===== src/rtl/fifo_level.sv =====
// Occupancy-tracked FIFO with almost-full/empty thresholds, sticky error flags
// and a choice of first-word fall-through or registered read data.
module fifo_level #(
  parameter int SIZE               = 16,
  parameter int DATA_WIDTH         = 32,
  parameter int ALMOST_FULL_LEVEL  = SIZE - 2,
  parameter int ALMOST_EMPTY_LEVEL = 2,
  parameter int FWFT               = 1,
  localparam int CW = $clog2(SIZE + 1),
  localparam int PW = $clog2(SIZE)
) (
  input  logic                  clk,
  input  logic                  rst_n,
  input  logic                  flush,
  input  logic                  enqueue,
  input  logic                  dequeue,
  input  logic [DATA_WIDTH-1:0] back,
  input  logic                  clearErrors,
  output logic [DATA_WIDTH-1:0] front,
  output logic                  full,
  output logic                  empty,
  output logic                  almostFull,
  output logic                  almostEmpty,
  output logic [CW-1:0]         count,
  output logic                  overflow,
  output logic                  underflow
);

  logic [DATA_WIDTH-1:0] mem [SIZE];
  logic [PW-1:0]         wr_ptr_reg;
  logic [PW-1:0]         rd_ptr_reg;
  logic [CW-1:0]         count_reg;
  logic                  overflow_reg;
  logic                  underflow_reg;
  logic                  enq_ok;
  logic                  deq_ok;
  logic                  overflow_set;
  logic                  underflow_set;

  function automatic logic [PW-1:0] ptr_inc(input logic [PW-1:0] p);
    return (p == PW'(SIZE - 1)) ? '0 : p + 1'b1;
  endfunction

  assign full        = (count_reg == CW'(SIZE));
  assign empty       = (count_reg == '0);
  assign almostFull  = (int'(count_reg) >= ALMOST_FULL_LEVEL);
  assign almostEmpty = (int'(count_reg) <= ALMOST_EMPTY_LEVEL);
  assign count       = count_reg;
  assign overflow    = overflow_reg;
  assign underflow   = underflow_reg;

  // A dequeue frees the slot a same-cycle enqueue into a full FIFO needs;
  // nothing commits while reset is held.
  assign enq_ok = rst_n && !flush && enqueue && (!full || dequeue);
  assign deq_ok = rst_n && !flush && dequeue && !empty;

  assign overflow_set  = enqueue && full && !dequeue && !flush;
  assign underflow_set = dequeue && empty && !flush;

  always_ff @(posedge clk or negedge rst_n) begin
    if (!rst_n) begin
      wr_ptr_reg <= '0;
      rd_ptr_reg <= '0;
      count_reg  <= '0;
    end else if (flush) begin
      wr_ptr_reg <= '0;
      rd_ptr_reg <= '0;
      count_reg  <= '0;
    end else begin
      if (enq_ok) wr_ptr_reg <= ptr_inc(wr_ptr_reg);
      if (deq_ok) rd_ptr_reg <= ptr_inc(rd_ptr_reg);
      unique case ({enq_ok, deq_ok})
        2'b10:   count_reg <= count_reg + 1'b1;
        2'b01:   count_reg <= count_reg - 1'b1;
        default: count_reg <= count_reg;
      endcase
    end
  end

  // Setting outranks clearing so an error in the clearing cycle is not lost.
  always_ff @(posedge clk or negedge rst_n) begin
    if (!rst_n) begin
      overflow_reg  <= 1'b0;
      underflow_reg <= 1'b0;
    end else begin
      if (overflow_set)     overflow_reg <= 1'b1;
      else if (clearErrors) overflow_reg <= 1'b0;
      if (underflow_set)     underflow_reg <= 1'b1;
      else if (clearErrors)  underflow_reg <= 1'b0;
    end
  end

  always_ff @(posedge clk) begin
    if (enq_ok) mem[wr_ptr_reg] <= back;
  end

  generate
    if (FWFT != 0) begin : g_fwft
      assign front = mem[rd_ptr_reg];
    end else begin : g_registered
      logic [DATA_WIDTH-1:0] front_reg;
      always_ff @(posedge clk or negedge rst_n) begin
        if (!rst_n)      front_reg <= '0;
        else if (deq_ok) front_reg <= mem[rd_ptr_reg];
      end
      assign front = front_reg;
    end
  endgenerate

endmodule


===== config.mk =====
export PLATFORM = ihp-sg13g2
export DESIGN_NAME = fifo_level
export DESIGN_NICKNAME = d
export VERILOG_FILES = /design/src/rtl/fifo_level.sv
export SDC_FILE = /design/constraint.sdc
export NUM_CORES = 1
export LEC_CHECK = 0
export BUFFER_PORTS_ARGS = -buffer_cell sg13g2_buf_4
export CORE_MARGIN = 17
export CORE_UTILIZATION = 65
export CTS_CLUSTER_SIZE = 8
export DETAILED_ROUTE_END_ITERATION = 16
export PLACE_DENSITY = 0.87
export SLEW_MARGIN = 25
export SYNTH_ARGS = -nofsm -noshare
export SYNTH_HDL_FRONTEND = slang
export SYNTH_SLANG_ARGS = --single-unit

===== constraint.sdc =====
create_clock -name clk -period 3.9 [get_ports clk]
set_input_delay 0.78 -clock clk [delete_from_list [all_inputs] [get_ports clk]]
set_output_delay 0.78 -clock clk [all_outputs]
set_load 0.02 [all_outputs]

## Word-level counts from Yosys, hierarchy flattened

Memory sizes are Yosys's and may differ from the RTL's.
Cells that the tools add are included.
Widths: inputs -> output; s select.

- Add/subtract/negate cells: 4
- Order comparisons: 2
- Muxes and demuxes: 13
- Reductions and logical operators: 21
- Eq/ne operators: 5

Operator list:

| cell | count |
|---|---|
| $mux 4 | 6 |
| $logic_and 1x1->1 | 10 |
| $pmux 5 s2 | 1 |
| $add 4x1->4 const B | 2 |
| $eq 4x4->1 const B | 2 |
| $reduce_bool 2->1 | 4 |
| $add 5x1->5 const B | 1 |
| $eq 5x5->1 const B | 1 |
| $ge 5x4->1 const B | 1 |
| $le 5x2->1 const B | 1 |
| $logic_not 5->1 | 1 |
| $mux 1 | 5 |
| $mux 5 | 1 |
| $sub 5x1->5 const B | 1 |
| $logic_not 1->1 | 4 |
| $reduce_bool 3->1 | 1 |
| $eq 2x1->1 const B | 1 |
| $eq 2x2->1 const B | 1 |
| $logic_or 1x1->1 | 1 |

- RAM bits: 512
- Word-level logic and storage cells: 51
- Memories: 1
- Bits in registers: 15

Memory list:

| memory | words | bits a word | read ports | clocked after memory_dff | wr ports | line | RTL |
|---|---|---|---|---|---|---|---|
| mem | 16 | 32 | 1 | 0 | 1 | 29 | `logic [DATA_WIDTH-1:0] mem [SIZE];` |

## Logic depth before layout (Yosys ltp)

Gate-level depths: netlist (run 1).

- Depth in word-level cells: 7
- Depth in mapped cells: 10
- Gate-level depth less buffers: 5

## Worst setup path after synthesis (run 1)

OpenSTA, ideal clock, no wires.

- Path kind: register -> output
- Start: reg rd_ptr_reg[0]
- End: out front[10]
- Data arrival time: 1267 ps
- Slack: 1853 ps
- Cell stages (with the launch flop): 7
- Cell sequence: dfrbpq_1 buf_2 buf_4 buf_2 buf_4 mux4_1 mux4_1

- Word-level cells in the longest chain between the ends: 1

RTL lines:

| element | line | RTL |
|---|---|---|
| start, declared | 31 | `logic [PW-1:0] rd_ptr_reg;` |
| start signal, assigned | 71 | `if (deq_ok) rd_ptr_reg <= ptr_inc(rd_ptr_reg);` |
| $mem_v2 16x32 | n/a |  |
| end, declared | 19 | `output logic [DATA_WIDTH-1:0] front,` |

Every way passes these cells.

## Final worst setup path (run 1)

- Start: reg rd_ptr_reg[0]
- End: out front[8]

Same word-level chain as after synthesis.

==> impl_metrics.py, run 1 <==
metrics = {
    "detailed_routing": {
        "wl_per_cell_um": 34.38,
        "drt-metal2-wl_mm": 43.91,
        "drc": 0,
        "final_antenna_net_count": 0,
        "vias": 14400,
        "wl_metal4_mm": 1.445,
        "via_per_inst": 6.271,
        "totalWireLength_mm": 78.95,
        "drtIter0Drc": 705,
        "drtPass1Iterations": 4,
        "wl_metal3_mm": 33.59,
    },
    "final_layout": {
        "syn2layout_area_growth_pct": 17.77,
        "largest_reg_flops": 512,
        "drive_above_1_share": 0.08449,
        "num_antenna_cells": 0,
        "nets": 2321,
        "final_cell_mix": "538 x mux2_1, 527 x dfrbpq_1, 512 x tiehi, 203 x buf_1, 135 x mux4_1",
        "final_common_cell": "mux2_1",
    },
    "clock_network": {
        "clk_path_buf_depth": 3,
        "root_buffer": "buf_8",
        "clkLatencyLatePin_ns": 0.41,
        "postCtsHoldBufs": 0,
        "clock-sinks": 527,
        "cts_setup_buffers": 0,
        "clk_pin_slew_ns": 0.02,
        "cts_resized": 0,
        "cts_tree": "done",
        "htreeDepth": 4,
        "cts_buffers": 83,
    },
    "floorplanning": {
        "die-area_mm2": 0.08874,
        "chipHeight_um": 297.9,
        "die_w_um": 297.9,
        "io_pins": 81,
        "row_count": 69,
        "taps": 0,
        "start_util": 0.6586,
        "core-area_mm2": 0.06873,
    },
    "sta": {
        "hold_violations": 0,
        "rsz0062_at_grt": "false",
        "tns_ns": 0,
        "clock_skew_ns": 0.008532,
        "min_period_over_period": 0.7742,
        "fanout_violations": 1,
        "tightest_slew_ns": 0.5514,
        "setup_viol": 0,
        "maxSlewViolCount": 0,
        "timing.fmax_mhz": 331.2,
        "period_needed_ns": 3.019,
        "relSlewSlack": 0.7801,
    },
    "run": {
        "max_cap_viol_count": 0,
    },
    "yosys": {
        "synth_top_cell_area_share": 0.5703,
        "syn_inst": 1586,
        "netlist_top_cells_area": "dfrbpq_1 57%, mux2_1 22%, mux4_1 11%",
        "syn_area_per_cell_um2": 28.54,
        "synth_top_area_cell": "dfrbpq_1",
        "synth_warnings": 1,
        "synth-seq-cells": 527,
        "synthDistinctLibCells": 31,
        "yosysSeqAreaShare": 0.5703,
        "syn_area_mm2": 0.04527,
    },
    "setup_path": {
        "startpoint": "rd_ptr_reg[0]",
        "end_kind": "primary output",
        "worst_ep_arrival_time_ns": 2.24,
        "critical_path_class": "reg2out",
        "required_ns": 3.12,
        "rr_startpoint": "count[0]",
        "worst-r2r-setup-slack_ns": 1.71,
        "worstSetupStartpointType": "flip-flop",
        "cp_max_fo": 8,
    },
    "status": {
        "failed_checks": "fanout limit",
        "status": "complete, but fails checks",
    },
    "place": {
        "place_congestion": 0.4661,
        "hpwl_mm": 55.24,
        "io_buffers": 80,
    },
    "power_and_ir_drop": {
        "power_density_mw_per_mm2": 258.6,
        "total_power_uw": 13790,
        "leakage_uw": 1.409,
        "ir_drop_v": 0.003268,
    },
    "grt": {
        "grt_max_degree": 17,
        "grt_pass1_wl_mm": 120.6,
        "grt_use_total": 0.1156,
        "globalRoute.totalOverflow": 0,
        "antenna_found_initial": 0,
        "grt_pass1_vias": 15520,
    },
    "min_path": {
        "hold_start": "overflow",
        "hold_class": "reg2reg",
    },
}
report_power, final:
| group | total, µW | internal, µW | switching (µW) |
|---|---|---|---|
| Combinational | 830 | 461 | 369 |
| Sequential | 7670 | 7590 | 78.6 |
| Clock | 5290 | 3590 | 1700 |
| Total | 13800 | 11600 | 2140 |
routing by layer:
layer	global-route usage	share of wire
Metal4	0.002302	0.018
Metal3	0.1769	0.43
Metal2	0.2955	0.56
Metal5	0	0.000076
worst max-delay path, cell delays in order (launching register included):
cell and delay, ns:
dfrbpq_1 0.31, buf_1 0.24, buf_2 0.25, buf_1 0.28, mux4_1 0.24, nor2b_1 0.12
a21oi_1 0.07, o21ai_1 0.16, buf_4 0.15
worst paths after layout:
path | end | depth (start not counted)
worst max register to register | mem[10][3] | 7
max in group asynchronous | rd_ptr_reg[3] | 2
worst min-delay path | overflow | 2
worst max-delay path | front[8] | 8
worst min register to register | overflow | 2
min in group asynchronous | count[0] | 1
cell usage after synthesis:
library cell and n:
a21oi_2 1, dfrbpq_1 527, nand2_1 39, nor2b_2 1
buf_4 11, a21o_1 3, nand3_1 8, nor2_1 11
nor2_2 2, nor4_2 1, inv_1 7, nor3_2 3
nor2b_1 30, buf_8 49, nand3b_1 3, buf_1 97
and4_1 1, nand2b_1 4, mux4_1 135, nor3_1 3
xor2_1 3, xnor2_1 4, buf_2 22, a21oi_1 29
nand4_1 7, mux2_1 538, nor4_1 2, and2_1 4
tiehi 1, buf_16 12, o21ai_1 28
cells by family after synthesis:
family / Yosys count / share of synthesized area
and+or+nand+nor: 119 / 0.02349
xor gates and xnor gates: 7 / 0.002245
muxes: 673 / 0.3293
AOI/OAI and AO/OA: 61 / 0.01259
other: 1 / 0.0001603
buffers and inverters: 198 / 0.06189
DFF: 527 / 0.5703
cell type report:
type                    count  area (µm²)
flip-flops and latches    527       25820
fillers                  2283       15420
repair buffers            292        2716
clock buffers              97        4378
multi-input cells         860       16640
tie cells                 512        3716
clock inverters             1       5.443
inverters                   7       38.10
per-stage QoR:
stage	std cells	setup slack (ns)	cell area, µm²	hold slack [ns]	util
finish	2296	0.8805	53310	0.3005	0.7756
global route	2296	0.6884	53310	0.3203	0.7756
CTS	2296	0.8057	53310	0.3072	0.7756
detailed placement	2198	1.208	48930	0.3000	0.7119
global placement	2198	1.267	48930	0.2832	0.7119
floorplan	2097	1.853	48970	0.2985	-
No activity file was read; power rests on OpenSTA's default activity.
==> run 2: changes to the inputs <==
--- a/config.mk
+++ b/config.mk
@@ -7,10 +7,10 @@
 export LEC_CHECK = 0
 export BUFFER_PORTS_ARGS = -buffer_cell sg13g2_buf_4
 export CORE_MARGIN = 17
-export CORE_UTILIZATION = 65
+export CORE_UTILIZATION = 61
 export CTS_CLUSTER_SIZE = 8
 export DETAILED_ROUTE_END_ITERATION = 16
-export PLACE_DENSITY = 0.87
+export PLACE_DENSITY = 0.82
 export SLEW_MARGIN = 25
 export SYNTH_ARGS = -nofsm -noshare
 export SYNTH_HDL_FRONTEND = slang
==> constraint.sdc (replaced) <==
create_clock -name clk -period 3.1 [get_ports clk]
set_input_delay 0.62 -clock clk [delete_from_list [all_inputs] [get_ports clk]]
set_output_delay 0.62 -clock clk [all_outputs]
set_load 0.02 [all_outputs]
==> impl_metrics.py, run 2 (synthesis gave the netlist of run 1 again) <==
metrics = {
    "setup_path": {
        "cpLargestDelayFamily": "buffers and inverters",
        "end_kind": "primary output",
        "cp_cell_sequence": "buf_2 > buf_1 > mux4_1 > mux4_1 > buf_4",
        "slowest_stage": "buf_1",
        "worstSetupStartpointType": "flip-flop",
        "crit_path_frequent_cell": "mux4_1",
        "worst_path_largest_cell_delay_ns": 0.40,
        "worst-path-buf-inv": 3,
        "worst_ep_arrival_time_ns": 2.09,
        "cp_max_fo": 8,
        "critical_path_class": "reg2out",
        "required_ns": 2.48,
    },
    "grt": {
        "metal2_usage": 0.2774,
        "globalRoute.totalOverflow": 0,
        "antenna_found_initial": 0,
        "grt_pass1_wl_mm": 120.0,
        "grt-busiest-layer": "Metal2",
        "grtUsagemetal4": 0.0006327,
        "globalRoutemetal3Util": 0.1683,
        "grt_max_degree": 17,
        "grt_use_total": 0.1089,
        "grt_pass1_vias": 15780,
    },
    "clock_network": {
        "clk_pin_slew_ns": 0.02,
        "cts_resized": 0,
        "clock-sinks": 527,
        "cts_tree": "done",
        "clk_path_buf_depth": 3,
        "cts_setup_buffers": 0,
        "cts_buffers": 83,
        "clkLatencyLatePin_ns": 0.41,
        "root_buffer": "buf_8",
        "htreeDepth": 4,
        "postCtsHoldBufs": 0,
    },
    "floorplanning": {
        "chipHeight_um": 306.4,
        "die_w_um": 306.4,
        "io_pins": 81,
        "die-area_mm2": 0.09388,
        "row_count": 71,
        "core-area_mm2": 0.07291,
        "start_util": 0.6208,
        "taps": 0,
    },
    "power_and_ir_drop": {
        "ir_drop_v": 0.005835,
        "leakage_uw": 1.640,
        "power_density_mw_per_mm2": 323.3,
    },
    "detailed_routing": {
        "vias": 14170,
        "totalWireLength_mm": 77.98,
        "drtPass1Iterations": 4,
        "final_antenna_net_count": 0,
        "drtIter0Drc": 602,
        "drc": 0,
        "via_per_inst": 6.135,
        "wl_per_cell_um": 33.76,
    },
    "final_layout": {
        "syn2layout_area_growth_pct": 18.23,
        "final_cell_mix": "538 x mux2_1, 527 x dfrbpq_1, 512 x tiehi, 192 x buf_1, 135 x mux4_1",
        "num_antenna_cells": 0,
        "drive_above_1_share": 0.09481,
        "fin_area_mm2": 0.05352,
        "fillers": 2687,
        "final_common_cell": "mux2_1",
        "nets": 2335,
        "largest_reg_flops": 512,
    },
    "sta": {
        "clock_skew_ns": 0.009850,
        "maxSlewViolCount": 0,
        "setup_viol": 0,
        "tns_ns": 0,
        "relSlewSlack": 0.7868,
        "timing.fmax_mhz": 369.3,
        "rsz0062_at_grt": "false",
        "min_period_over_period": 0.8736,
        "tightest_slew_ns": 0.5345,
        "hold_violations": 0,
        "fanout_violations": 1,
        "period_needed_ns": 2.708,
    },
    "place": {
        "placed_area_mm2": 0.04914,
        "place_congestion": 0.4613,
        "hpwl_mm": 55.99,
        "io_buffers": 80,
    },
    "run": {
        "max_cap_viol_count": 0,
    },
    "min_path": {
        "hold_class": "reg2reg",
    },
    "status": {
        "status": "complete, but fails checks",
        "failed_checks": "fanout limit",
    },
}
run 2: changes by cell type in the layout (fill, tap and decap cells not counted), sizes merged:
cell,change
buf,+14
run 2: worst register-to-register path, stage by stage, from the launching register on:
cell	delay, ns
dfrbpq_1	0.24
nor4_2	0.32
a21o_1	0.33
nor2_2	0.14
nand2_1	0.24
buf_4	0.22
buf_1	0.26
mux2_1	0.23
run 2: final timing paths:
| kind | start | to | slack [ns] | depth (start not counted) |
|---|---|---|---|---|
| setup / recovery | rd_ptr_reg[0] | front[24] | 0.39 | 5 |
| hold / removal | overflow | overflow | 0.29 | 2 |
| setup reg to reg | count[0] | mem[1][23] | 1.00 | 7 |
| hold reg to reg | overflow | overflow | 0.29 | 2 |
| max in group asynchronous | rst_n | wr_ptr_reg[1] | 2.45 | 2 |
| min in group asynchronous | rst_n | rd_ptr_reg[1] | 0.41 | 1 |
run 2: layout make-up:
type / count / area (µm²) / area share
Clock inverter: 1 / 5.443 / 0.0001017
Tie cell: 512 / 3716 / 0.06943
Clock buffer: 97 / 4378 / 0.08180
Inverter: 7 / 38.10 / 0.0007119
Timing Repair Buffer: 306 / 2925 / 0.05465
Multi-Input combinational cell: 860 / 16640 / 0.3109
Sequential cell: 527 / 25820 / 0.4824
run 2: report_power, final:
part,internal [µW],switching (µW)
registers,9550,101
clock network,4510,2100
logic,582,458
run 2: per-stage QoR:
| step | power [µW] | cells | worst slack [ns] | utilization | hold slack (ns) |
|---|---|---|---|---|---|
| CTS | 17320 | 2310 | 0.3639 | 0.7340 | 0.2966 |
| floorplan | 10430 | 2097 | 1.213 | - | 0.2985 |
| global route | 17670 | 2310 | 0.2499 | 0.7340 | 0.3080 |
| detailed placement | 10750 | 2212 | 0.7299 | 0.6739 | 0.2898 |
| finish | 17300 | 2310 | 0.3919 | 0.7340 | 0.2930 |
| global placement | 10720 | 2212 | 0.7778 | 0.6739 | 0.2885 |
run 2: per-layer routing:
layer	part of all wire	wire, µm
Metal2	0.56	44050
Metal5	0.00026	20
Metal3	0.42	32940
Metal4	0.012	970
==> run 3: changes to the inputs <==
--- a/config.mk
+++ b/config.mk
@@ -10,6 +10,7 @@
 export CORE_UTILIZATION = 61
 export CTS_CLUSTER_SIZE = 8
 export DETAILED_ROUTE_END_ITERATION = 16
+export MAX_ROUTING_LAYER = Metal4
 export PLACE_DENSITY = 0.82
 export SLEW_MARGIN = 25
 export SYNTH_ARGS = -nofsm -noshare
==> impl_metrics.py, run 3 (synthesis gave the netlist of run 1 again) <==
metrics = {
    "setup_path": {
        "worst_path_largest_cell_delay_ns": 0.38,
        "cp_max_fo": 8,
        "worst-path-buf-inv": 3,
        "end_kind": "primary output",
        "slowest_stage": "buf_1",
        "critical_path_class": "reg2out",
        "required_ns": 2.48,
        "cp_cell_sequence": "buf_2 > buf_1 > mux4_1 > nor2b_1 > a21oi_1 > o21ai_1 > buf_4",
        "cpLargestDelayFamily": "buffers and inverters",
        "worstSetupStartpointType": "flip-flop",
        "worst_ep_arrival_time_ns": 2.08,
    },
    "clock_network": {
        "cts_tree": "done",
        "postCtsHoldBufs": 0,
        "root_buffer": "buf_8",
        "clock-sinks": 527,
        "clk_path_buf_depth": 3,
        "clk_pin_slew_ns": 0.02,
        "cts_setup_buffers": 0,
        "cts_resized": 0,
        "cts_buffers": 83,
        "clkLatencyLatePin_ns": 0.41,
        "htreeDepth": 4,
    },
    "grt": {
        "antenna_found_initial": 0,
        "grt_pass1_vias": 15830,
        "globalRoute.totalOverflow": 0,
        "grt_use_total": 0.1503,
        "grt_pass1_wl_mm": 120.3,
        "grt_max_degree": 17,
    },
    "final_layout": {
        "largest_reg_flops": 512,
        "finish.utilization": 0.7340,
        "fin_cells": 2310,
        "final_cell_mix": "538 x mux2_1, 527 x dfrbpq_1, 512 x tiehi, 192 x buf_1, 135 x mux4_1",
        "num_antenna_cells": 0,
        "syn2layout_area_growth_pct": 18.23,
        "fillers": 2687,
        "drive_above_1_share": 0.09481,
        "nets": 2335,
        "final_common_cell": "mux2_1",
    },
    "status": {
        "failed_checks": "fanout limit",
        "status": "complete, but fails checks",
    },
    "run": {
        "max_cap_viol_count": 0,
    },
    "sta": {
        "timing.fmax_mhz": 369.8,
        "relSlewSlack": 0.7752,
        "min_period_over_period": 0.8724,
        "clock_skew_ns": 0.006741,
        "hold_violations": 0,
        "setup_viol": 0,
        "tightest_slew_ns": 0.5637,
        "fanout_violations": 1,
        "period_needed_ns": 2.704,
        "maxSlewViolCount": 0,
        "rsz0062_at_grt": "false",
        "tns_ns": 0,
    },
    "place": {
        "hpwl_mm": 55.99,
        "dp.cells": 2212,
        "io_buffers": 80,
        "place_congestion": 0.5672,
    },
    "min_path": {
        "hold_class": "reg2reg",
    },
    "power_and_ir_drop": {
        "leakage_uw": 1.640,
        "power_density_mw_per_mm2": 323.3,
        "ir_drop_v": 0.005825,
    },
    "detailed_routing": {
        "wl_per_cell_um": 33.78,
        "drc": 0,
        "totalWireLength_mm": 78.03,
        "vias": 14130,
        "final_antenna_net_count": 0,
        "drtPass1Iterations": 4,
        "drtIter0Drc": 594,
        "via_per_inst": 6.119,
    },
    "floorplanning": {
        "row_count": 71,
        "die_w_um": 306.4,
        "start_util": 0.6208,
        "taps": 0,
        "io_pins": 81,
        "chipHeight_um": 306.4,
        "core-area_mm2": 0.07291,
        "die-area_mm2": 0.09388,
    },
}
[run 3: metal layers]
| layer | up-vias | track usage | wire (µm) | part of all wire |
|---|---|---|---|---|
| Metal1 | 7267 | - | - | - |
| Metal2 | 6670 | 0.2781 | 43980 | 0.56 |
| Metal3 | 197 | 0.1679 | 32920 | 0.42 |
| Metal4 | 0 | 0.0006327 | 1135 | 0.015 |
| Metal5 | - | - | 0 | 0 |
[run 3: report_power, final]
part / internal (µW) / switching [µW]
clock network: 4510 / 2090
registers: 9550 / 101
logic: 582 / 457
total: 14600 / 2650
[run 3: worst min-delay path: cells and delay by family (launching register included)]
kind	cells	cell delay (ns)
buf+inv	1	0.04
compound gates	1	0.05
flops	1	0.17
[run 3: path summary, 6_finish.rpt]
kind | slack [ns] | start | depth (start not counted) | endpoint
setup reg to reg | 1.02 | count[0] | 7 | mem[1][23]
min in group asynchronous | 0.41 | rst_n | 1 | rd_ptr_reg[1]
hold / removal | 0.29 | overflow | 2 | overflow
setup / recovery | 0.40 | rd_ptr_reg[0] | 7 | front[8]
max in group asynchronous | 2.45 | rst_n | 2 | wr_ptr_reg[1]
hold reg to reg | 0.29 | overflow | 2 | overflow
[run 3: cell type report]
type,instances,area [µm²],share of cell area
multi-input cells,860,16640,0.3109
inverters,7,38.10,0.0007119
clock buffers,97,4378,0.08180
repair buffers,306,2925,0.05465
tie cells,512,3716,0.06943
clock inverters,1,5.443,0.0001017
flip-flops and latches,527,25820,0.4824
[run 3: per-stage QoR]
stage | cell area, µm² | power, µW | worst slack (ns) | hold WS [ns]
6_report | 53520 | 17300 | 0.3957 | 0.2947
5_1_grt | 53520 | 17670 | 0.2530 | 0.3082
4_1_cts | 53520 | 17320 | 0.3639 | 0.2966
3_5_place_dp | 49140 | 10750 | 0.7299 | 0.2898
3_3_place_gp | 49140 | 10720 | 0.7778 | 0.2885
2_1_floorplan | 48970 | 10430 | 1.213 | 0.2985
